This design was run with modified .lib files in place of the original ASAP7 PDK's. Gate delays, capacitances and power were changed (see the excerpt below), so these are not the results of the original ASAP7. The PDK's .lef, .gds and wire RC files are unchanged.

<file path="src/rtl/multicycle_control_if.sv">
// rtl/multicycle_control_if.sv - control bus between the multicycle controller and its datapath
interface multicycle_control_if;
    logic [5:0] opcode;
    logic [5:0] funct;
    logic       zero;
    logic       mem_ready;
    logic       pc_write;
    logic [1:0] pc_source;
    logic       i_or_d;
    logic       mem_read;
    logic       mem_write;
    logic       ir_write;
    logic       reg_dst;
    logic       mem_to_reg;
    logic       reg_write;
    logic [1:0] alu_src_a;
    logic [1:0] alu_src_b;
    logic       negate_b;
    logic [3:0] alu_operation;
    logic       illegal_op;
    logic [3:0] state;

    modport master (
        input  opcode, funct, zero, mem_ready,
        output pc_write, pc_source, i_or_d, mem_read, mem_write, ir_write,
               reg_dst, mem_to_reg, reg_write, alu_src_a, alu_src_b,
               negate_b, alu_operation, illegal_op, state
    );

    modport slave (
        output opcode, funct, zero, mem_ready,
        input  pc_write, pc_source, i_or_d, mem_read, mem_write, ir_write,
               reg_dst, mem_to_reg, reg_write, alu_src_a, alu_src_b,
               negate_b, alu_operation, illegal_op, state
    );
endinterface

</file>
<file path="src/rtl/multicycle_control.sv">
// rtl/multicycle_control.sv - multicycle MIPS control FSM (add/and/or/sll/lw/sw/beq)
// Optional j instruction is enabled by defining MULTICYCLE_JUMP_EN.
`ifndef ALU_OPERATION_AND
`define ALU_OPERATION_AND 4'b0000
`endif
`ifndef ALU_OPERATION_OR
`define ALU_OPERATION_OR  4'b0001
`endif
`ifndef ALU_OPERATION_ADD
`define ALU_OPERATION_ADD 4'b0010
`endif
`ifndef ALU_OPERATION_SLL
`define ALU_OPERATION_SLL 4'b0011
`endif

module multicycle_control (
    input  logic                 clk,
    input  logic                 reset,
    multicycle_control_if.master bus
);
    localparam logic [3:0] S_FETCH     = 4'd0;
    localparam logic [3:0] S_DECODE    = 4'd1;
    localparam logic [3:0] S_MEM_ADDR  = 4'd2;
    localparam logic [3:0] S_MEM_READ  = 4'd3;
    localparam logic [3:0] S_MEM_WB    = 4'd4;
    localparam logic [3:0] S_MEM_WRITE = 4'd5;
    localparam logic [3:0] S_EXECUTE   = 4'd6;
    localparam logic [3:0] S_R_WB      = 4'd7;
    localparam logic [3:0] S_BRANCH    = 4'd8;
`ifdef MULTICYCLE_JUMP_EN
    localparam logic [3:0] S_JUMP      = 4'd9;
    localparam logic [5:0] OP_J        = 6'b000010;
`endif

    localparam logic [5:0] OP_RTYPE = 6'b000000;
    localparam logic [5:0] OP_LW    = 6'b100011;
    localparam logic [5:0] OP_SW    = 6'b101011;
    localparam logic [5:0] OP_BEQ   = 6'b000100;

    localparam logic [5:0] FN_ADD = 6'b100000;
    localparam logic [5:0] FN_AND = 6'b100100;
    localparam logic [5:0] FN_OR  = 6'b100101;
    localparam logic [5:0] FN_SLL = 6'b000000;

    logic [3:0] state_q;
    logic [3:0] state_d;
    logic       rtype_ok;
    logic       pc_write_c;
    logic       mem_read_c;
    logic       mem_write_c;
    logic       ir_write_c;
    logic       reg_write_c;

    always_ff @(posedge clk or posedge reset) begin
        if (reset) state_q <= S_FETCH;
        else       state_q <= state_d;
    end

    always_comb begin
        rtype_ok = (bus.opcode == OP_RTYPE) &&
                   ((bus.funct == FN_ADD) || (bus.funct == FN_AND) ||
                    (bus.funct == FN_OR)  || (bus.funct == FN_SLL));
    end

    always_comb begin
        state_d           = S_FETCH;
        pc_write_c        = 1'b0;
        mem_read_c        = 1'b0;
        mem_write_c       = 1'b0;
        ir_write_c        = 1'b0;
        reg_write_c       = 1'b0;
        bus.pc_source     = 2'b00;
        bus.i_or_d        = 1'b0;
        bus.reg_dst       = 1'b0;
        bus.mem_to_reg    = 1'b0;
        bus.alu_src_a     = 2'b00;
        bus.alu_src_b     = 2'b00;
        bus.negate_b      = 1'b0;
        bus.alu_operation = `ALU_OPERATION_ADD;
        bus.illegal_op    = 1'b0;
        case (state_q)
            S_FETCH: begin
                mem_read_c    = 1'b1;
                bus.alu_src_b = 2'b01;
                ir_write_c    = bus.mem_ready;
                pc_write_c    = bus.mem_ready;
                state_d       = bus.mem_ready ? S_DECODE : S_FETCH;
            end
            S_DECODE: begin
                // Branch target is computed speculatively into ALUOut here.
                bus.alu_src_b = 2'b11;
                if (rtype_ok)
                    state_d = S_EXECUTE;
                else if ((bus.opcode == OP_LW) || (bus.opcode == OP_SW))
                    state_d = S_MEM_ADDR;
                else if (bus.opcode == OP_BEQ)
                    state_d = S_BRANCH;
`ifdef MULTICYCLE_JUMP_EN
                else if (bus.opcode == OP_J)
                    state_d = S_JUMP;
`endif
                else
                    bus.illegal_op = 1'b1;
            end
            S_MEM_ADDR: begin
                bus.alu_src_a = 2'b01;
                bus.alu_src_b = 2'b10;
                state_d       = (bus.opcode == OP_LW) ? S_MEM_READ : S_MEM_WRITE;
            end
            S_MEM_READ: begin
                bus.i_or_d = 1'b1;
                mem_read_c = 1'b1;
                state_d    = bus.mem_ready ? S_MEM_WB : S_MEM_READ;
            end
            S_MEM_WB: begin
                bus.mem_to_reg = 1'b1;
                reg_write_c    = 1'b1;
            end
            S_MEM_WRITE: begin
                bus.i_or_d  = 1'b1;
                mem_write_c = 1'b1;
                state_d     = bus.mem_ready ? S_FETCH : S_MEM_WRITE;
            end
            S_EXECUTE: begin
                // sll shifts rt (register B) by shamt, so operand A is reg B.
                bus.alu_src_a = (bus.funct == FN_SLL) ? 2'b10 : 2'b01;
                case (bus.funct)
                    FN_AND:  bus.alu_operation = `ALU_OPERATION_AND;
                    FN_OR:   bus.alu_operation = `ALU_OPERATION_OR;
                    FN_SLL:  bus.alu_operation = `ALU_OPERATION_SLL;
                    default: bus.alu_operation = `ALU_OPERATION_ADD;
                endcase
                state_d = S_R_WB;
            end
            S_R_WB: begin
                bus.reg_dst = 1'b1;
                reg_write_c = 1'b1;
            end
            S_BRANCH: begin
                bus.alu_src_a = 2'b01;
                bus.negate_b  = 1'b1;
                bus.pc_source = 2'b01;
                pc_write_c    = bus.zero;
            end
`ifdef MULTICYCLE_JUMP_EN
            S_JUMP: begin
                bus.pc_source = 2'b10;
                pc_write_c    = 1'b1;
            end
`endif
            default: state_d = S_FETCH;
        endcase
    end

    // Strobes are gated by reset so an aborted access drops without waiting for a clock edge.
    assign bus.pc_write  = pc_write_c  & ~reset;
    assign bus.mem_read  = mem_read_c  & ~reset;
    assign bus.mem_write = mem_write_c & ~reset;
    assign bus.ir_write  = ir_write_c  & ~reset;
    assign bus.reg_write = reg_write_c & ~reset;
    assign bus.state     = state_q;
endmodule

</file>
<file path="src/flat_wrapper.sv">
// flat-port wrapper written by rule: the top's interface ports become plain ports
module multicycle_control_flat 
  (clk, reset, bus_opcode, bus_funct, bus_zero, bus_mem_ready, bus_pc_write, bus_pc_source, bus_i_or_d, bus_mem_read, bus_mem_write, bus_ir_write, bus_reg_dst, bus_mem_to_reg, bus_reg_write, bus_alu_src_a, bus_alu_src_b, bus_negate_b, bus_alu_operation, bus_illegal_op, bus_state);
  multicycle_control_if bus_i ();
  input  logic clk;
  input  logic reset;
  input wire logic [$bits(bus_i.opcode)-1:0] bus_opcode;
  input wire logic [$bits(bus_i.funct)-1:0] bus_funct;
  input wire logic [$bits(bus_i.zero)-1:0] bus_zero;
  input wire logic [$bits(bus_i.mem_ready)-1:0] bus_mem_ready;
  output wire logic [$bits(bus_i.pc_write)-1:0] bus_pc_write;
  output wire logic [$bits(bus_i.pc_source)-1:0] bus_pc_source;
  output wire logic [$bits(bus_i.i_or_d)-1:0] bus_i_or_d;
  output wire logic [$bits(bus_i.mem_read)-1:0] bus_mem_read;
  output wire logic [$bits(bus_i.mem_write)-1:0] bus_mem_write;
  output wire logic [$bits(bus_i.ir_write)-1:0] bus_ir_write;
  output wire logic [$bits(bus_i.reg_dst)-1:0] bus_reg_dst;
  output wire logic [$bits(bus_i.mem_to_reg)-1:0] bus_mem_to_reg;
  output wire logic [$bits(bus_i.reg_write)-1:0] bus_reg_write;
  output wire logic [$bits(bus_i.alu_src_a)-1:0] bus_alu_src_a;
  output wire logic [$bits(bus_i.alu_src_b)-1:0] bus_alu_src_b;
  output wire logic [$bits(bus_i.negate_b)-1:0] bus_negate_b;
  output wire logic [$bits(bus_i.alu_operation)-1:0] bus_alu_operation;
  output wire logic [$bits(bus_i.illegal_op)-1:0] bus_illegal_op;
  output wire logic [$bits(bus_i.state)-1:0] bus_state;
  assign bus_i.opcode = bus_opcode;
  assign bus_i.funct = bus_funct;
  assign bus_i.zero = bus_zero;
  assign bus_i.mem_ready = bus_mem_ready;
  assign bus_pc_write = bus_i.pc_write;
  assign bus_pc_source = bus_i.pc_source;
  assign bus_i_or_d = bus_i.i_or_d;
  assign bus_mem_read = bus_i.mem_read;
  assign bus_mem_write = bus_i.mem_write;
  assign bus_ir_write = bus_i.ir_write;
  assign bus_reg_dst = bus_i.reg_dst;
  assign bus_mem_to_reg = bus_i.mem_to_reg;
  assign bus_reg_write = bus_i.reg_write;
  assign bus_alu_src_a = bus_i.alu_src_a;
  assign bus_alu_src_b = bus_i.alu_src_b;
  assign bus_negate_b = bus_i.negate_b;
  assign bus_alu_operation = bus_i.alu_operation;
  assign bus_illegal_op = bus_i.illegal_op;
  assign bus_state = bus_i.state;
  multicycle_control u_core (.clk(clk), .reset(reset), .bus(bus_i));
endmodule
</file>
<file path="config.mk">
export PLATFORM = asap7
export DESIGN_NAME = multicycle_control_flat
export DESIGN_NICKNAME = d
export VERILOG_FILES = /design/src/rtl/multicycle_control_if.sv /design/src/rtl/multicycle_control.sv /design/src/flat_wrapper.sv
export SDC_FILE = /design/constraint.sdc
export NUM_CORES = 1
export LEC_CHECK = 0
export BUFFER_PORTS_ARGS = -buffer_cell BUFx2_ASAP7_75t_R
export CORE_ASPECT_RATIO = 1.2
export CORE_UTILIZATION = 40
export CORNER = WC
export CTS_CLUSTER_DIAMETER = 15
export CTS_CLUSTER_SIZE = 8
export DETAILED_ROUTE_END_ITERATION = 10
export GPL_TIMING_DRIVEN = 0
export PLACE_DENSITY = 0.74
export SYNTH_ARGS = -nofsm -noshare
export SYNTH_HDL_FRONTEND = slang
export SYNTH_SLANG_ARGS = --single-unit
export TNS_END_PERCENT = 30
export WC_NLDM_LIB_FILES = /design/modified/asap7sc7p5t_AO_RVT_SS_nldm_211120.lib /design/modified/asap7sc7p5t_INVBUF_RVT_SS_nldm_220122.lib /design/modified/asap7sc7p5t_OA_RVT_SS_nldm_211120.lib /design/modified/asap7sc7p5t_SIMPLE_RVT_SS_nldm_211120.lib /design/modified/asap7sc7p5t_SEQ_RVT_SS_nldm_220123.lib
</file>
<file path="constraint.sdc">
# times in ps, capacitances in fF
create_clock -name clk -period 200 [get_ports clk]
set_input_delay 10 -clock clk [delete_from_list [all_inputs] [get_ports clk]]
set_output_delay 10 -clock clk [all_outputs]
set_load 1 [all_outputs]
</file>
<file path="asap7_excerpts/config.mk">
# Excerpt of asap7/config.mk
# The design's config.mk overrides what is set with ?=.
export DONT_USE_CELLS          = *x1p*_ASAP7* *xp*_ASAP7*
export DONT_USE_CELLS          += SDF* ICG*
export IO_PLACER_H             ?= M4
export IO_PLACER_V             ?= M5
export PLACE_DENSITY ?= 0.60
export MIN_ROUTING_LAYER       ?= M2
export MIN_CLK_ROUTING_LAYER   ?= M4
export MAX_ROUTING_LAYER       ?= M7
</file>
<file path="asap7_excerpts/tech.lef">
# Excerpt of asap7/lef/asap7_tech_1x_201209.lef
LAYER M1
  TYPE ROUTING ;
  DIRECTION VERTICAL ;
  PITCH 0.036 ;
  WIDTH 0.018 ;
END M1
LAYER M2
  TYPE ROUTING ;
  DIRECTION HORIZONTAL ;
  WIDTH 0.018 ;
  PITCH 0.045 0.036 ;
END M2
LAYER M3
  TYPE ROUTING ;
  DIRECTION VERTICAL ;
  PITCH 0.036 ;
  WIDTH 0.018 ;
END M3
LAYER M4
  TYPE ROUTING ;
  DIRECTION HORIZONTAL ;
  PITCH 0.048 ;
  WIDTH 0.024 ;
END M4
LAYER M5
  TYPE ROUTING ;
  DIRECTION VERTICAL ;
  PITCH 0.048 ;
  WIDTH 0.024 ;
END M5
LAYER M6
  TYPE ROUTING ;
  DIRECTION HORIZONTAL ;
  PITCH 0.064 ;
  WIDTH 0.032 ;
END M6
LAYER M7
  TYPE ROUTING ;
  DIRECTION VERTICAL ;
  PITCH 0.064 ;
  WIDTH 0.032 ;
  TYPE ROUTING ;
  DIRECTION VERTICAL ;
END M7
# Excerpt of asap7/lef/asap7sc7p5t_28_R_1x_220121a.lef
SITE asap7sc7p5t
  CLASS CORE ;
  SIZE 0.054 BY 0.270 ;
END asap7sc7p5t
</file>
<file path="asap7_excerpts/setRC.tcl">
# Excerpt of asap7/setRC.tcl
# Resistance in kohm and capacitance in fF, per um of wire. Final timing uses extracted values instead.
set_layer_rc -layer M2 -resistance 4.62311E-02 -capacitance 1.84542E-01
set_layer_rc -layer M3 -resistance 3.63251E-02 -capacitance 1.53955E-01
set_layer_rc -layer M4 -resistance 2.03083E-02 -capacitance 1.89434E-01
set_layer_rc -layer M5 -resistance 1.93005E-02 -capacitance 1.71593E-01
set_layer_rc -layer M6 -resistance 1.18619E-02 -capacitance 1.76146E-01
set_layer_rc -layer M7 -resistance 1.25311E-02 -capacitance 1.47030E-01
set_wire_rc -signal -resistance 3.23151E-02 -capacitance 1.73323E-01
set_wire_rc -clock -resistance 5.13971E-02 -capacitance 1.44549E-01
</file>
<file path="asap7_excerpts/modified/cells.lib">
/* modified .lib: these are not the original PDK's values */
/* An excerpt, not the whole library; the values are the modified ones that the flow read. Cells:
   for some kinds of gate, the type with the most instances after synthesis of run 1. It also covers
   part of the worst setup path after layout of run 1. Delay tables are given for some arcs of that
   path, cut to the rows and columns near its slews and loads. Further tables are examples, with
   their first few index points only. Units and nominal conditions, the same in each file, are given
   once. Everything else is left out. */
/* /design/modified/asap7sc7p5t_AO_RVT_SS_nldm_211120.lib (modified) */
library (asap7sc7p5t_AO_RVT_SS_nldm_211120) {
  delay_model : table_lookup;
  capacitive_load_unit (1,ff);
  leakage_power_unit : "1pW";
  time_unit : "1ps";
  voltage_unit : "1V";
  nom_voltage : 0.63;
  lu_table_template (delay_template_7x7_x1) {
    variable_1 : input_net_transition;
    variable_2 : total_output_net_capacitance;
  }
  cell (AO21x1_ASAP7_75t_R) {
    area : 0.08748;
    leakage_power () {
      value : 3239.01;
    }
    pin (Y) {
      direction : output;
      function : "(A1 * A2) + (B)";
      timing () {
        related_pin : "A1";
        timing_sense : positive_unate;
        timing_type : combinational;
        cell_rise (delay_template_7x7_x1) {
          index_1 ("5, 10");
          index_2 ("0.72, 1.44");
          values ( \
            "24.5304, 29.7503", \
            "25.7857, 31.0087" \
          );
        }
      }
    }
    pin (A1) {
      direction : input;
      capacitance : 0.658568;
      rise_capacitance : 0.658568;
      fall_capacitance : 0.649037;
    }
    pin (A2) {
      direction : input;
      capacitance : 0.676163;
      rise_capacitance : 0.675858;
      fall_capacitance : 0.676163;
    }
    pin (B) {
      direction : input;
      capacitance : 0.6773;
      rise_capacitance : 0.672436;
      fall_capacitance : 0.6773;
    }
  }
}
/* /design/modified/asap7sc7p5t_INVBUF_RVT_SS_nldm_220122.lib (modified) */
library (asap7sc7p5t_INVBUF_RVT_SS_nldm_211120) {
  lu_table_template (delay_template_7x7_x1) {
    variable_1 : input_net_transition;
    variable_2 : total_output_net_capacitance;
  }
  power_lut_template (power_template_7x7_x1) {
    variable_1 : input_transition_time;
    variable_2 : total_output_net_capacitance;
  }
  cell (BUFx2_ASAP7_75t_R) {
    area : 0.0729;
    leakage_power () {
      value : 2281.94;
    }
    pin (Y) {
      direction : output;
      function : "A";
    }
    pin (A) {
      direction : input;
      capacitance : 0.59767;
      rise_capacitance : 0.59767;
      fall_capacitance : 0.597522;
    }
  }
  cell (BUFx3_ASAP7_75t_R) {
    area : 0.08748;
    pin (Y) {
      direction : output;
      function : "A";
      timing () {
        related_pin : "A";
        timing_sense : positive_unate;
        timing_type : combinational;
        cell_fall (delay_template_7x7_x1) {
          index_1 ("10, 20, 40");
          index_2 ("2.88, 5.76");
          values ( \
            "19.6802, 23.4028", \
            "22.0944, 25.8261", \
            "26.6662, 30.4119" \
          );
        }
      }
    }
    pin (A) {
      direction : input;
      capacitance : 0.693494;
      rise_capacitance : 0.693434;
      fall_capacitance : 0.693494;
    }
  }
  cell (INVx1_ASAP7_75t_R) {
    area : 0.04374;
    leakage_power () {
      value : 1011.24;
    }
    pin (Y) {
      direction : output;
      function : "!A";
      timing () {
        related_pin : "A";
        timing_sense : negative_unate;
        timing_type : combinational;
        cell_rise (delay_template_7x7_x1) {
          index_1 ("5, 10, 20");
          index_2 ("0.72, 1.44, 2.88");
          values ( \
            "6.2597, 9.21268, 15.0436", \
            "7.37447, 10.3478, 16.1854", \
            "9.5823, 12.6181, 18.4688" \
          );
        }
      }
      internal_power () {
        related_pin : "A";
        rise_power (power_template_7x7_x1) {
          index_1 ("5, 10");
          index_2 ("0.72, 1.44");
          values ( \
            "0.07095, 0.0720453", \
            "0.0689218, 0.070483" \
          );
        }
      }
    }
    pin (A) {
      direction : input;
      capacitance : 0.596129;
      rise_capacitance : 0.596129;
      fall_capacitance : 0.595455;
    }
  }
}
/* /design/modified/asap7sc7p5t_OA_RVT_SS_nldm_211120.lib (modified) */
library (asap7sc7p5t_OA_RVT_SS_nldm_211120) {
  lu_table_template (delay_template_7x7_x1) {
    variable_1 : input_net_transition;
    variable_2 : total_output_net_capacitance;
  }
  cell (OA21x2_ASAP7_75t_R) {
    area : 0.10206;
    leakage_power () {
      value : 5041.27;
    }
    pin (Y) {
      direction : output;
      function : "(A1 * B) + (A2 * B)";
      timing () {
        related_pin : "A2";
        timing_sense : positive_unate;
        timing_type : combinational;
        cell_fall (delay_template_7x7_x1) {
          index_1 ("5, 10, 20, 40");
          index_2 ("1.44, 2.88");
          values ( \
            "35.9907, 41.2261", \
            "37.1364, 42.3776", \
            "39.8447, 45.0909", \
            "45.9847, 51.2046" \
          );
        }
      }
    }
    pin (A1) {
      direction : input;
      capacitance : 0.615606;
      rise_capacitance : 0.609997;
      fall_capacitance : 0.615606;
    }
    pin (A2) {
      direction : input;
      capacitance : 0.651509;
      rise_capacitance : 0.651509;
      fall_capacitance : 0.650574;
    }
    pin (B) {
      direction : input;
      capacitance : 0.63793;
      rise_capacitance : 0.63793;
      fall_capacitance : 0.630656;
    }
  }
}
/* /design/modified/asap7sc7p5t_SIMPLE_RVT_SS_nldm_211120.lib (modified) */
library (asap7sc7p5t_SIMPLE_RVT_SS_nldm_211120) {
  lu_table_template (delay_template_7x7_x1) {
    variable_1 : input_net_transition;
    variable_2 : total_output_net_capacitance;
  }
  power_lut_template (power_template_7x7_x1) {
    variable_1 : input_transition_time;
    variable_2 : total_output_net_capacitance;
  }
  cell (AND2x4_ASAP7_75t_R) {
    area : 0.1458;
    pin (Y) {
      direction : output;
      function : "(A * B)";
      timing () {
        related_pin : "B";
        timing_sense : positive_unate;
        timing_type : combinational;
        cell_fall (delay_template_7x7_x1) {
          index_1 ("5, 10, 20, 40");
          index_2 ("2.88, 5.76");
          values ( \
            "16.6371, 19.4057", \
            "17.5801, 20.4087", \
            "19.7758, 22.5953", \
            "24.0921, 26.8366" \
          );
        }
      }
    }
    pin (A) {
      direction : input;
      capacitance : 1.06715;
      rise_capacitance : 1.06715;
      fall_capacitance : 1.04526;
    }
    pin (B) {
      direction : input;
      capacitance : 1.02466;
      rise_capacitance : 1.02405;
      fall_capacitance : 1.02466;
    }
  }
  cell (AND3x1_ASAP7_75t_R) {
    area : 0.08748;
    leakage_power () {
      value : 2638.65;
    }
    pin (Y) {
      direction : output;
      function : "(A * B * C)";
      internal_power () {
        related_pin : "C";
        rise_power (power_template_7x7_x1) {
          index_1 ("5, 10");
          index_2 ("0.72, 1.44, 2.88");
          values ( \
            "0.0533089, 0.0552899, 0.0573267", \
            "0.0520366, 0.0539736, 0.0560085" \
          );
        }
      }
    }
    pin (A) {
      direction : input;
      capacitance : 0.614508;
      rise_capacitance : 0.612692;
      fall_capacitance : 0.614508;
    }
    pin (B) {
      direction : input;
      capacitance : 0.572469;
      rise_capacitance : 0.572469;
      fall_capacitance : 0.562222;
    }
    pin (C) {
      direction : input;
      capacitance : 0.571584;
      rise_capacitance : 0.571584;
      fall_capacitance : 0.559357;
    }
  }
  cell (NAND2x1_ASAP7_75t_R) {
    area : 0.08748;
    leakage_power () {
      value : 1560.45;
    }
    pin (Y) {
      direction : output;
      function : "(!A) + (!B)";
      timing () {
        related_pin : "A";
        timing_sense : negative_unate;
        timing_type : combinational;
        cell_rise (delay_template_7x7_x1) {
          index_1 ("5, 10");
          index_2 ("0.72, 1.44, 2.88");
          values ( \
            "9.20868, 12.1286, 17.8455", \
            "10.2202, 13.1652, 18.9058" \
          );
        }
      }
    }
    pin (A) {
      direction : input;
      capacitance : 1.00814;
      rise_capacitance : 1.00814;
      fall_capacitance : 0.972738;
    }
    pin (B) {
      direction : input;
      capacitance : 1.00764;
      rise_capacitance : 1.00754;
      fall_capacitance : 1.00764;
    }
  }
  cell (NOR2x1_ASAP7_75t_R) {
    area : 0.08748;
    leakage_power () {
      value : 1961.17;
    }
    pin (Y) {
      direction : output;
      function : "(!A * !B)";
      timing () {
        related_pin : "A";
        timing_sense : negative_unate;
        timing_type : combinational;
        cell_rise (delay_template_7x7_x1) {
          index_1 ("5, 10, 20");
          index_2 ("0.72, 1.44, 2.88");
          values ( \
            "12.9686, 17.2932, 25.848", \
            "14.4864, 18.8431, 27.433", \
            "17.114, 21.5033, 30.1455" \
          );
        }
      }
    }
    pin (A) {
      direction : input;
      capacitance : 1.17526;
      rise_capacitance : 1.14136;
      fall_capacitance : 1.17526;
    }
    pin (B) {
      direction : input;
      capacitance : 1.19457;
      rise_capacitance : 1.19457;
      fall_capacitance : 1.19241;
    }
  }
  cell (OR3x1_ASAP7_75t_R) {
    area : 0.08748;
    leakage_power () {
      value : 1321.91;
    }
    pin (Y) {
      direction : output;
      function : "(A) + (B) + (C)";
      timing () {
        related_pin : "A";
        timing_sense : positive_unate;
        timing_type : combinational;
        cell_fall (delay_template_7x7_x1) {
          index_1 ("5, 10, 20, 40");
          index_2 ("0.72, 1.44");
          values ( \
            "37.4587, 42.5798", \
            "38.1419, 43.2814", \
            "40.2008, 45.3391", \
            "45.3565, 50.4628" \
          );
        }
      }
    }
    pin (A) {
      direction : input;
      capacitance : 0.637048;
      rise_capacitance : 0.637048;
      fall_capacitance : 0.636189;
    }
    pin (B) {
      direction : input;
      capacitance : 0.592647;
      rise_capacitance : 0.584998;
      fall_capacitance : 0.592647;
    }
    pin (C) {
      direction : input;
      capacitance : 0.593252;
      rise_capacitance : 0.582888;
      fall_capacitance : 0.593252;
    }
  }
  cell (TIEHIx1_ASAP7_75t_R) {
    area : 0.04374;
    leakage_power () {
      value : 1.89591;
    }
    pin (H) {
      direction : output;
      function : "1";
    }
  }
  cell (XNOR2x2_ASAP7_75t_R) {
    area : 0.16038;
    leakage_power () {
      value : 3542.36;
    }
    pin (Y) {
      direction : output;
      function : "(A * B) + (!A * !B)";
      timing () {
        related_pin : "A";
        timing_sense : positive_unate;
        timing_type : combinational;
        when : "B";
        cell_rise (delay_template_7x7_x1) {
          index_1 ("5, 10");
          index_2 ("1.44, 2.88");
          values ( \
            "34.4817, 40.8453", \
            "35.9127, 42.2786" \
          );
        }
      }
    }
    pin (A) {
      direction : input;
      capacitance : 1.30818;
      rise_capacitance : 1.307;
      fall_capacitance : 1.30818;
    }
    pin (B) {
      direction : input;
      capacitance : 1.24525;
      rise_capacitance : 1.24525;
      fall_capacitance : 1.12179;
    }
  }
}
/* /design/modified/asap7sc7p5t_SEQ_RVT_SS_nldm_220123.lib (modified) */
library (asap7sc7p5t_SEQ_RVT_SS_nldm_220123) {
  lu_table_template (delay_template_7x7) {
    variable_1 : input_net_transition;
    variable_2 : total_output_net_capacitance;
  }
  power_lut_template (passive_power_template_7x1) {
    variable_1 : input_transition_time;
  }
  cell (DFFASRHQNx1_ASAP7_75t_R) {
    area : 0.37908;
    leakage_power () {
      value : 7648.38;
    }
    pin (QN) {
      direction : output;
      function : "IQN";
      timing () {
        related_pin : "CLK";
        timing_sense : non_unate;
        timing_type : rising_edge;
        cell_fall (delay_template_7x7) {
          index_1 ("10, 20");
          index_2 ("1.44, 2.88");
          values ( \
            "58.593, 67.68", \
            "60.947, 70.0371" \
          );
        }
      }
    }
    pin (CLK) {
      direction : input;
      capacitance : 0.48606;
      rise_capacitance : 0.48606;
      fall_capacitance : 0.485404;
      internal_power () {
        when : "(!D * !RESETN * !SETN * !QN)";
        rise_power (passive_power_template_7x1) {
          index_1 ("5, 10");
          values ( \
            "0.201655, 0.200161" \
          );
        }
      }
    }
    pin (D) {
      direction : input;
      capacitance : 0.591148;
      rise_capacitance : 0.591148;
      fall_capacitance : 0.584296;
    }
    pin (RESETN) {
      direction : input;
      capacitance : 0.788508;
      rise_capacitance : 0.788508;
      fall_capacitance : 0.785194;
    }
    pin (SETN) {
      direction : input;
      capacitance : 1.14958;
      rise_capacitance : 1.14958;
      fall_capacitance : 1.14901;
    }
    ff (IQN,IQNN) {
      clear : "!SETN";
      clocked_on : "CLK";
      next_state : "!D";
      preset : "!RESETN";
    }
  }
}
</file>
The following results are with the modified .lib, not the original.
# [Word level (Yosys, flattened, before mapping)]
# Index checks and enable logic that the tools add are counted.
[totals] register_bits=4 in_bits=16 out_inout_bits=24 word_cells=60
[classes] n_eq_ne=14 mux=27 bitwise_logic=6 reduce_logical=12
[ops] operator="equality test 6 bit (second input constant)" n=5
[ops] operator="case mux 4 bit (6 select lines)" n=1
[ops] operator="equality test 4 x 3 -> 1 bit (second input constant)" n=4
[ops] operator="2-to-1 mux 4 bit" n=4
[ops] operator="2-to-1 mux 1 bit" n=14
[ops] operator="zero test 6 bit" n=2
[ops] operator="case mux 2 bit (3 select lines)" n=2
[ops] operator="2-to-1 mux 3 bit" n=3
[ops] operator="equality test 4 x 2 -> 1 bit (second input constant)" n=2
[ops] operator="OR reduction 2 bit" n=4
[ops] operator="equality test 6 x 3 -> 1 bit (second input constant)" n=1
[ops] operator="AND 1 bit" n=5
[ops] operator="equality test 4 x 1 -> 1 bit (second input constant)" n=1
[ops] operator="equality test 4 bit (second input constant)" n=1
[ops] operator="zero test 4 bit" n=1
[ops] operator="logical OR 1 bit" n=4
[ops] operator="case mux 2 bit (2 select lines)" n=1
[ops] operator="2-to-1 mux 2 bit" n=1
[ops] operator="case mux 1 bit (2 select lines)" n=1
[ops] operator="logical AND 1 bit" n=1
[ops] operator="NOT 1 bit" n=1

# [Logic depth before layout (Yosys ltp)]
# Gate-level depths: netlist of run 1.
[logic_depth] depth_word=7 ltp_mapped=6 mapped_depth_nobuf=5

# [Worst setup path after synthesis of run 1]
# OpenSTA, ideal clock, no wires.
[synth_path] path_kind="register to register" startpoint="reg u_core.state_q[0] (netlist: u_core.bus.state[0])" endpoint="reg u_core.state_q[2] (netlist: u_core.bus.state[2])" setup_ps=8.1 t_arrival_ps=222.2 path_slack_ps=-30.4 path_stages_with_launch=6 path_buffers=0 period_less_slack_ps=230.4 path_cell_list="DFFASRHQNx1 > INVx2 > AND3x1 > OA21x2 > OA21x2 > OR3x1"
[synth_between] elab_chain_len=2 elab_cells_between_ends=7
[synth_rtl] item="start: declaration" line="multicycle_control.sv:45" text="logic [3:0] state_q;"
[synth_rtl] item="start signal: assignment" line="multicycle_control.sv:56" text="else state_q <= state_d;"
[synth_rtl] item="equality test 4 x 3 -> 1 bit (tied with other cells)" line="multicycle_control.sv:81" text="case (state_q)"
[synth_rtl] item="case mux 4 bit (6 select lines) *" line="multicycle_control.sv:81"
[synth_rtl] item="net u_core.state_d[2]" line="multicycle_control.sv:46" text="logic [3:0] state_d;"
# The timed path passes the listed nets; every way through them passes the cells marked *.

# [Worst setup path after layout of run 1]
# Ends and elaborated chain as after synthesis.

# [Cells and area after synthesis of run 1, for the excerpt's cell types]
[synth_cells_by_type] lib_cell="AND3x1" n=12 total_area_um2=1.050
[synth_cells_by_type] lib_cell="INVx1" n=12 total_area_um2=0.525
[synth_cells_by_type] lib_cell="BUFx2" n=5 total_area_um2=0.364
[synth_cells_by_type] lib_cell="DFFASRHQNx1" n=4 total_area_um2=1.516
[synth_cells_by_type] lib_cell="OA21x2" n=4 total_area_um2=0.408
[synth_cells_by_type] lib_cell="AO21x1" n=3 total_area_um2=0.262
[synth_cells_by_type] lib_cell="NOR2x1" n=3 total_area_um2=0.262
[synth_cells_by_type] lib_cell="OR3x1" n=3 total_area_um2=0.262
[synth_cells_by_type] lib_cell="NAND2x1" n=2 total_area_um2=0.175
[synth_cells_by_type] lib_cell="XNOR2x2" n=1 total_area_um2=0.160
[synth_cells_by_type] lib_cell="BUFx3" n=1 total_area_um2=0.087
[synth_cells_by_type] lib_cell="TIEHIx1" n=1 total_area_um2=0.044
[synth_cells_by_type] lib_cell="types not in the excerpt (18)" n=33 total_area_um2=3.543
[synth_cells_by_type] lib_cell="total" n=84 total_area_um2=8.661

# [Slew, load and delay along the final worst setup path of run 1]
# Extracted parasitics: loads include the wires, and delays are computed at the effective capacitance, not at the whole load.
[layout_launch] path_kind="register to register" launch_clock_arrival_ps=32.3
[layout_path_arcs] lib_cell="DFFASRHQNx1" pins="CLK->QN" edges="rise->fall" wire_delay_in_ps=0.0 input_slew_ps=10.1 load_cap_fF=2.33 cell_delay_ps=64.1
[layout_path_arcs] lib_cell="BUFx3" pins="A->Y" edges="fall->fall" wire_delay_in_ps=0.2 input_slew_ps=35.4 load_cap_fF=5.65 cell_delay_ps=28.8
[layout_path_arcs] lib_cell="AND2x4" pins="B->Y" edges="fall->fall" wire_delay_in_ps=0.7 input_slew_ps=18.3 load_cap_fF=2.29 cell_delay_ps=18.8
[layout_path_arcs] lib_cell="OA21x2" pins="A2->Y" edges="fall->fall" wire_delay_in_ps=0.1 input_slew_ps=8.2 load_cap_fF=0.85 cell_delay_ps=34.6
[layout_path_arcs] lib_cell="OA21x2" pins="A2->Y" edges="fall->fall" wire_delay_in_ps=0.1 input_slew_ps=14.5 load_cap_fF=0.85 cell_delay_ps=36.2
[layout_path_arcs] lib_cell="OR3x1" pins="A->Y" edges="fall->fall" wire_delay_in_ps=0.1 input_slew_ps=14.5 load_cap_fF=0.79 cell_delay_ps=39.5
[layout_path_end] t_arrival_ps=255.6 required_ps=224.6 path_slack_ps=-30.9

The following results are with the modified .lib, not the original.
==> results of run 1 <==
==> logic make-up (layout without fill, tap and decap cells) <==
| logic type | after synthesis | after routing |
|---|---|---|
| other | 2 | 7 |
| XOR/XNOR | 2 | 2 |
| flip-flops | 4 | 4 |
| buffers and inverters | 21 | 71 |
| AO/OA/AOI/OAI | 13 | 13 |
| AND/OR/NAND/NOR | 42 | 42 |
==> per-stage QoR <==
step                cells  setup TNS [ps]  setup slack (ps)  instance area (um2)  power [mW]
floorplan              89           -41.7             -29.8                 8.88      0.0280
global placement      161            -141             -41.9                 12.6      0.0387
detailed placement    161            -146             -43.7                 12.6      0.0390
CTS                   172            -324             -32.1                 13.8      0.0607
global route          175            -408             -34.9                 14.2      0.0646
finish                175            -319             -30.9                 14.2      0.0621
==> critical path, cell delays in order (launching register included) <==
cell and delay (ps):
DFFASRHQNx1 64, BUFx3 29, AND2x4 19, OA21x2 35, OA21x2 36, OR3x1 40
==> how the worst min path moves through the flow <==
stage	to	slack (ps)	depth (start not counted)
5_1_grt	u_core.bus.state[3]	12	3
3_5_place_dp	u_core.bus.state[3]	29	2
3_3_place_gp	u_core.bus.state[3]	29	2
2_1_floorplan	u_core.bus.state[0]	9	1
4_1_cts	u_core.bus.state[3]	11	3
6_report	u_core.bus.state[3]	13	3
==> routing by layer <==
layer,global-route usage (%),wire length [um],vias up
M7,0,0,-
M6,0,0,0
M5,3.01,12,0
M4,4.19,28,16
M3,13.4,108,56
M2,10.1,67,469
M1,-,-,396
==> final cells by class <==
cell class / count / area [um2] / share of cell area (%)
flip-flops and latches: 4 / 1.52 / 10.7
plain buffers: 7 / 0.729 / 5.15
multi-input cells: 57 / 6.07 / 42.8
tie cells: 7 / 0.306 / 2.16
repair buffers: 47 / 3.59 / 25.3
clock buffers: 3 / 0.219 / 1.54
well taps: 36 / 1.05 / 7.42
inverters: 14 / 0.685 / 4.84
==> power groups by stage <==
stage,clock network [mW],registers [mW],logic (mW)
floorplan,0,0.0128,0.0152
global placement,0,0.0130,0.0257
detailed placement,0,0.0130,0.0260
CTS,0.0189,0.0122,0.0296
global route,0.0198,0.0122,0.0326
finish,0.0187,0.0122,0.0311
==> synth_stat cells (2+ instances only) <==
cell type,number
DFFASRHQNx1,4
NAND2x1,2
AND4x1,11
OA211x2,2
AND3x1,12
INVx1,12
AND2x2,5
OA21x2,4
AO21x1,3
NOR2x1,3
OR3x1,3
BUFx2,5
==> timing repair <==
action | 4_1_cts | 5_1_grt
cloned | 1 | 0
pin swaps | 8 | 6
gates resized for setup | 18 | 5
endpoints found under the hold margin | 5 | 0
endpoints found under the setup margin | 18 | 20
hold buffers | 2 | 0
setup buffers | 5 | 3
==> cell usage in the layout, fill, tap and decap left out, types with 4 or more instances in the layout <==
master and count:
DFFASRHQNx1 4, BUFx3 11, BUFx2 43, AND3x1 11, INVx1 11, OA21x2 4, AND2x2 4, AND4x1 9
TIEHIx1 4
==> impl_metrics.py, run 1 <==
metrics = {
    "floorplan": {
        "ios": 40,
        "die-area_um2": 44.3,
        "std_cell_rows": 18,
        "core_um2": 20.5,
        "die_w_um": 6.25,
        "initial_core_util_pct": 42.3,
        "die_y_um": 7.10,
    },
    "global_routing": {
        "grt_max_degree": 11,
        "grt.total_usage_pct": 6.29,
        "grt.overflow.total": 0,
        "grt_first_pass_wirelength_um": 359,
        "grt_pass1_vias": 944,
    },
    "power_and_ir_drop": {
        "power_density_mw_per_mm2": 4380,
        "clkPwrFrac_pct": 30.2,
        "p_sw_share_pct": 39.3,
        "p_int_mw": 0.0374,
        "seq_power_share_pct": 19.7,
        "power_leakage_nw": 305,
        "switchingPower_mw": 0.0244,
        "power.combinational.fraction_pct": 50.2,
        "ir_drop_mv": 2.54,
    },
    "clocking": {
        "cts_max_level": 1,
        "clock_sinks": 4,
        "clk_latency_ps": 32,
        "cts_buffers": 3,
        "cts_root_buf": "BUFx2",
        "clk_path_buf_depth": 2,
        "clk_pin_slew_ps": 10,
        "cts_tree": "done",
    },
    "status": {
        "status": "finished, violations left",
        "violations": "negative setup slack",
    },
    "yosys": {
        "ys_types": 30,
        "yosys.area_share.simple_pct": 46.6,
        "synth_top_area_share_pct": 17.5,
        "synth_area_leaders": "DFFASRHQNx1 18%, AND4x1 13%, AND3x1 12%",
        "yosys.area.top_type": "DFFASRHQNx1",
        "synthAdderAreaFrac_pct": 0,
        "synth_xor_area_share_pct": 3.70,
        "synthesis.area_um2": 8.66,
        "async_flop_share_pct": 100,
        "synth_comb_area_leader": "simple AND/OR/NAND/NOR gates",
        "synth_warnings": 1,
        "yosysSeqAreaShare_pct": 17.5,
        "ys_ff_latch": 4,
        "postSynthCellCount": 84,
        "synth_compound_area_share_pct": 16.7,
        "ys.flop_type": "DFFASRHQNx1",
        "syn_avg_cell_area_um2": 0.103,
    },
    "critical_path": {
        "rrSetupSlack_ps": -31,
        "critPathMaxFanout": 6,
        "crit_start": "u_core.bus.state[0]",
        "critPathKind": "flop to flop",
        "endpoint": "u_core.bus.state[2]",
        "rr_endpoint": "u_core.bus.state[2]",
        "cp-end-kind": "flop",
        "worstPathArrival_ps": 256,
        "regToRegStartpoint": "u_core.bus.state[0]",
        "reg2reg_depth": 5,
        "cp-start-kind": "flop",
        "required_ps": 225,
    },
    "sta": {
        "min_period_ps": 231,
        "rsz0062_at_grt": "yes",
        "finalHoldViolCount": 0,
        "maxSlewViolCount": 0,
        "fin_crit_sh_pct": 115,
        "setup-violations-final": 18,
        "finClkSkew_ps": 1.48,
        "clock.fmax_mhz": 4330,
        "fin_ws_ps": -30.9,
        "worstMarginPinSlew_ps": 71.9,
        "slew_headroom_pct": 77.5,
        "holdWs_ps": 12.5,
    },
    "placement": {
        "port_buffers": 36,
        "hpwl_um": 178,
        "gp_congestion": 0.497,
    },
    "route": {
        "drt_iter0_drc": 27,
        "drcViolationCount": 0,
        "drt-pass1-iter-count": 2,
        "wl_per_cell_um": 1.23,
        "via_per_inst": 5.35,
        "routed_wl_um": 216,
        "vias": 937,
        "final_antenna_net_count": 0,
    },
    "worst_hold_path": {
        "min_from": "bus_opcode[2]",
        "hold_class": "input port to flop",
    },
    "cells_and_area": {
        "area_growth_syn_to_layout_pct": 63.5,
        "drive_gt1_share_pct": 58.3,
        "nets": 157,
        "largest_reg_flops": 4,
        "nFillCells": 133,
        "final_util_pct": 69.2,
        "diodes": 0,
    },
    "job": {
        "max_cap_violations": 0,
    },
}
Power figures use the tool's default switching activity.
==> inputs of run 2 (changes only) <==
--- a/config.mk
+++ b/config.mk
@@ -7,13 +7,14 @@
 export LEC_CHECK = 0
 export BUFFER_PORTS_ARGS = -buffer_cell BUFx2_ASAP7_75t_R
 export CORE_ASPECT_RATIO = 1.2
-export CORE_UTILIZATION = 40
+export CORE_UTILIZATION = 43
 export CORNER = WC
+export CTS_BUF_LIST = BUFx8_ASAP7_75t_R
 export CTS_CLUSTER_DIAMETER = 15
 export CTS_CLUSTER_SIZE = 8
 export DETAILED_ROUTE_END_ITERATION = 10
 export GPL_TIMING_DRIVEN = 0
-export PLACE_DENSITY = 0.74
+export PLACE_DENSITY = 0.76
 export SYNTH_ARGS = -nofsm -noshare
 export SYNTH_HDL_FRONTEND = slang
 export SYNTH_SLANG_ARGS = --single-unit
==> constraint.sdc (replaced) <==
# times in ps, capacitances in fF
create_clock -name clk -period 240 [get_ports clk]
set_input_delay 12 -clock clk [delete_from_list [all_inputs] [get_ports clk]]
set_output_delay 12 -clock clk [all_outputs]
set_load 1 [all_outputs]
The following results are with the modified .lib, not the original.
==> run 2 against run 1 <==
  * The flow now finishes without violations
  * Clock power rose by 110%
  * Sequential cell count did not move
  * Via count fell by 2.2%
  * Highest routed layer unchanged
==> impl_metrics.py, run 2 (synthesis gave the netlist of run 1 again) <==
metrics = {
    "critical_path": {
        "critPathMaxFanout": 5,
        "slowest_stage": "DFFASRHQNx1",
        "cp-start-kind": "flop",
        "crit_chain": "BUFx6f -> NOR2x2 -> AND3x4 -> AO221x1 -> BUFx3",
        "regToRegStartpoint": "u_core.bus.state[0]",
        "slowest_delay_ps": 60,
        "cp_num_buf_inv": 2,
        "cp-end-kind": "output pin",
        "critPathTopFamily": "flip-flops",
        "rrSetupSlack_ps": 8,
        "required_ps": 228,
        "critPathKind": "flop to output pin",
        "worstPathArrival_ps": 228,
        "crit_start": "u_core.bus.state[1]",
    },
    "status": {
        "status": "finished clean",
    },
    "route": {
        "drcViolationCount": 0,
        "drt_iter0_drc": 21,
        "wl_per_cell_um": 1.29,
        "drt-pass1-iter-count": 2,
        "final_antenna_net_count": 0,
        "vias": 916,
        "routed_wl_um": 218,
        "via_per_inst": 5.42,
    },
    "sta": {
        "finClkSkew_ps": 0.484,
        "holdWs_ps": 10.2,
        "worstMarginPinSlew_ps": 69.3,
        "fin_setup_tns_ps": 0,
        "min_period_ps": 240,
        "slew_headroom_pct": 78.3,
        "clock.fmax_mhz": 4170,
        "finalHoldViolCount": 0,
        "setup-violations-final": 0,
        "rsz0062_at_grt": "yes",
        "maxSlewViolCount": 0,
        "fin_crit_sh_pct": 99.9,
    },
    "power_and_ir_drop": {
        "power_leakage_nw": 288,
        "power_density_mw_per_mm2": 5250,
        "ir_drop_mv": 3.92,
    },
    "worst_hold_path": {
        "min_from": "bus_opcode[2]",
        "hold_class": "input port to flop",
    },
    "placement": {
        "place_inst": 159,
        "hpwl_um": 179,
        "port_buffers": 36,
        "gp_congestion": 0.521,
    },
    "clocking": {
        "clock_sinks": 4,
        "cts_root_buf": "BUFx8",
        "cts_buffers": 3,
        "clk_latency_ps": 37,
        "cts_tree": "done",
        "cts_max_level": 1,
        "clk_pin_slew_ps": 9,
        "clk_path_buf_depth": 2,
    },
    "cells_and_area": {
        "largest_reg_flops": 4,
        "final_common_cell": "BUFx2",
        "stdcell_count": 169,
        "area_growth_syn_to_layout_pct": 59.8,
        "ff_latch_area_um2": 1.52,
        "nFillCells": 116,
        "multi_input_area_um2": 6.01,
        "final_cell_mix": "46 x BUFx2, 11 x INVx1, 11 x AND3x1, 9 x AND4x1, 5 x AND2x2",
        "drive_gt1_share_pct": 57.0,
        "nets": 153,
        "diodes": 0,
    },
    "floorplan": {
        "std_cell_rows": 17,
        "ios": 40,
        "die_w_um": 6.10,
        "core_um2": 18.6,
        "die-area_um2": 42.2,
        "die_y_um": 6.92,
        "initial_core_util_pct": 46.6,
    },
    "global_routing": {
        "grt_first_pass_wirelength_um": 359,
        "grt.total_usage_pct": 6.44,
        "grt_max_degree": 11,
        "grt.overflow.total": 0,
        "grt_pass1_vias": 933,
    },
    "job": {
        "max_cap_violations": 0,
    },
}
run 2: stage by stage:
step	setup WS, ps	utilization [%]	cell area (um2)	power (mW)
after floorplan	9.62	-	8.88	0.0233
after global placement	-1.83	67.2	12.5	0.0323
after detailed placement	-4.13	67.2	12.5	0.0326
after CTS	0.0502	73.3	13.6	0.0725
after global routing	-4.48	74.4	13.8	0.0752
final	0.229	74.4	13.8	0.0726
run 2: path summary, 6_finish.rpt:
check / cells after the start / to
setup / recovery: 5 / bus_alu_src_a[0]
hold / removal: 3 / u_core.bus.state[3]
setup reg to reg: 5 / u_core.bus.state[2]
hold reg to reg: 3 / u_core.bus.state[3]
max in group asynchronous: 3 / u_core.bus.state[2]
min in group asynchronous: 3 / u_core.bus.state[3]
run 2: where the power goes:
part	internal [mW]	switching, mW	leakage, nW	total (mW)
Clock	0.0310	0.00762	12.0	0.0387
Combinational	0.0107	0.0129	261	0.0239
Sequential	0.00967	0.000445	14.9	0.0101
run 2: metal layers:
metal / GRT usage (%) / vias up / wire (um) / share of wire (%)
M1: - / 388 / - / -
M2: 10.6 / 449 / 66 / 30
M3: 14.2 / 60 / 115 / 53
M4: 3.68 / 19 / 27 / 12
M5: 2.67 / 0 / 9 / 4.1
M6: 0 / 0 / 0 / 0
M7: 0 / - / 0 / 0
run 2: layout make-up:
| cell class | count | share of cell area, % |
|---|---|---|
| Multi-Input combinational cell | 57 | 43.4 |
| Timing Repair Buffer | 43 | 22.9 |
| Sequential cell | 4 | 11.0 |
| Tap cell | 34 | 7.17 |
| Inverter | 14 | 4.85 |
| Buffer | 7 | 4.74 |
| Clock buffer | 3 | 3.79 |
| Tie cell | 7 | 2.21 |
run 2: timing repair:
| action | in CTS | in global routing |
|---|---|---|
| endpoints found under the hold margin | 5 | 0 |
| setup buffers | 3 | 1 |
| gates resized for setup | 7 | 4 |
| pin swaps | 2 | 4 |
| setup endpoints to repair | 6 | 5 |
| hold buffers | 2 | 0 |
| gates cloned | 1 | 0 |
run 2: worst register-to-register path: stages (launching register included):
cell,delay [ps]
DFFASRHQNx1,62
BUFx3,28
AND2x2,24
OA21x2,36
OA21x2,36
OR3x1,40
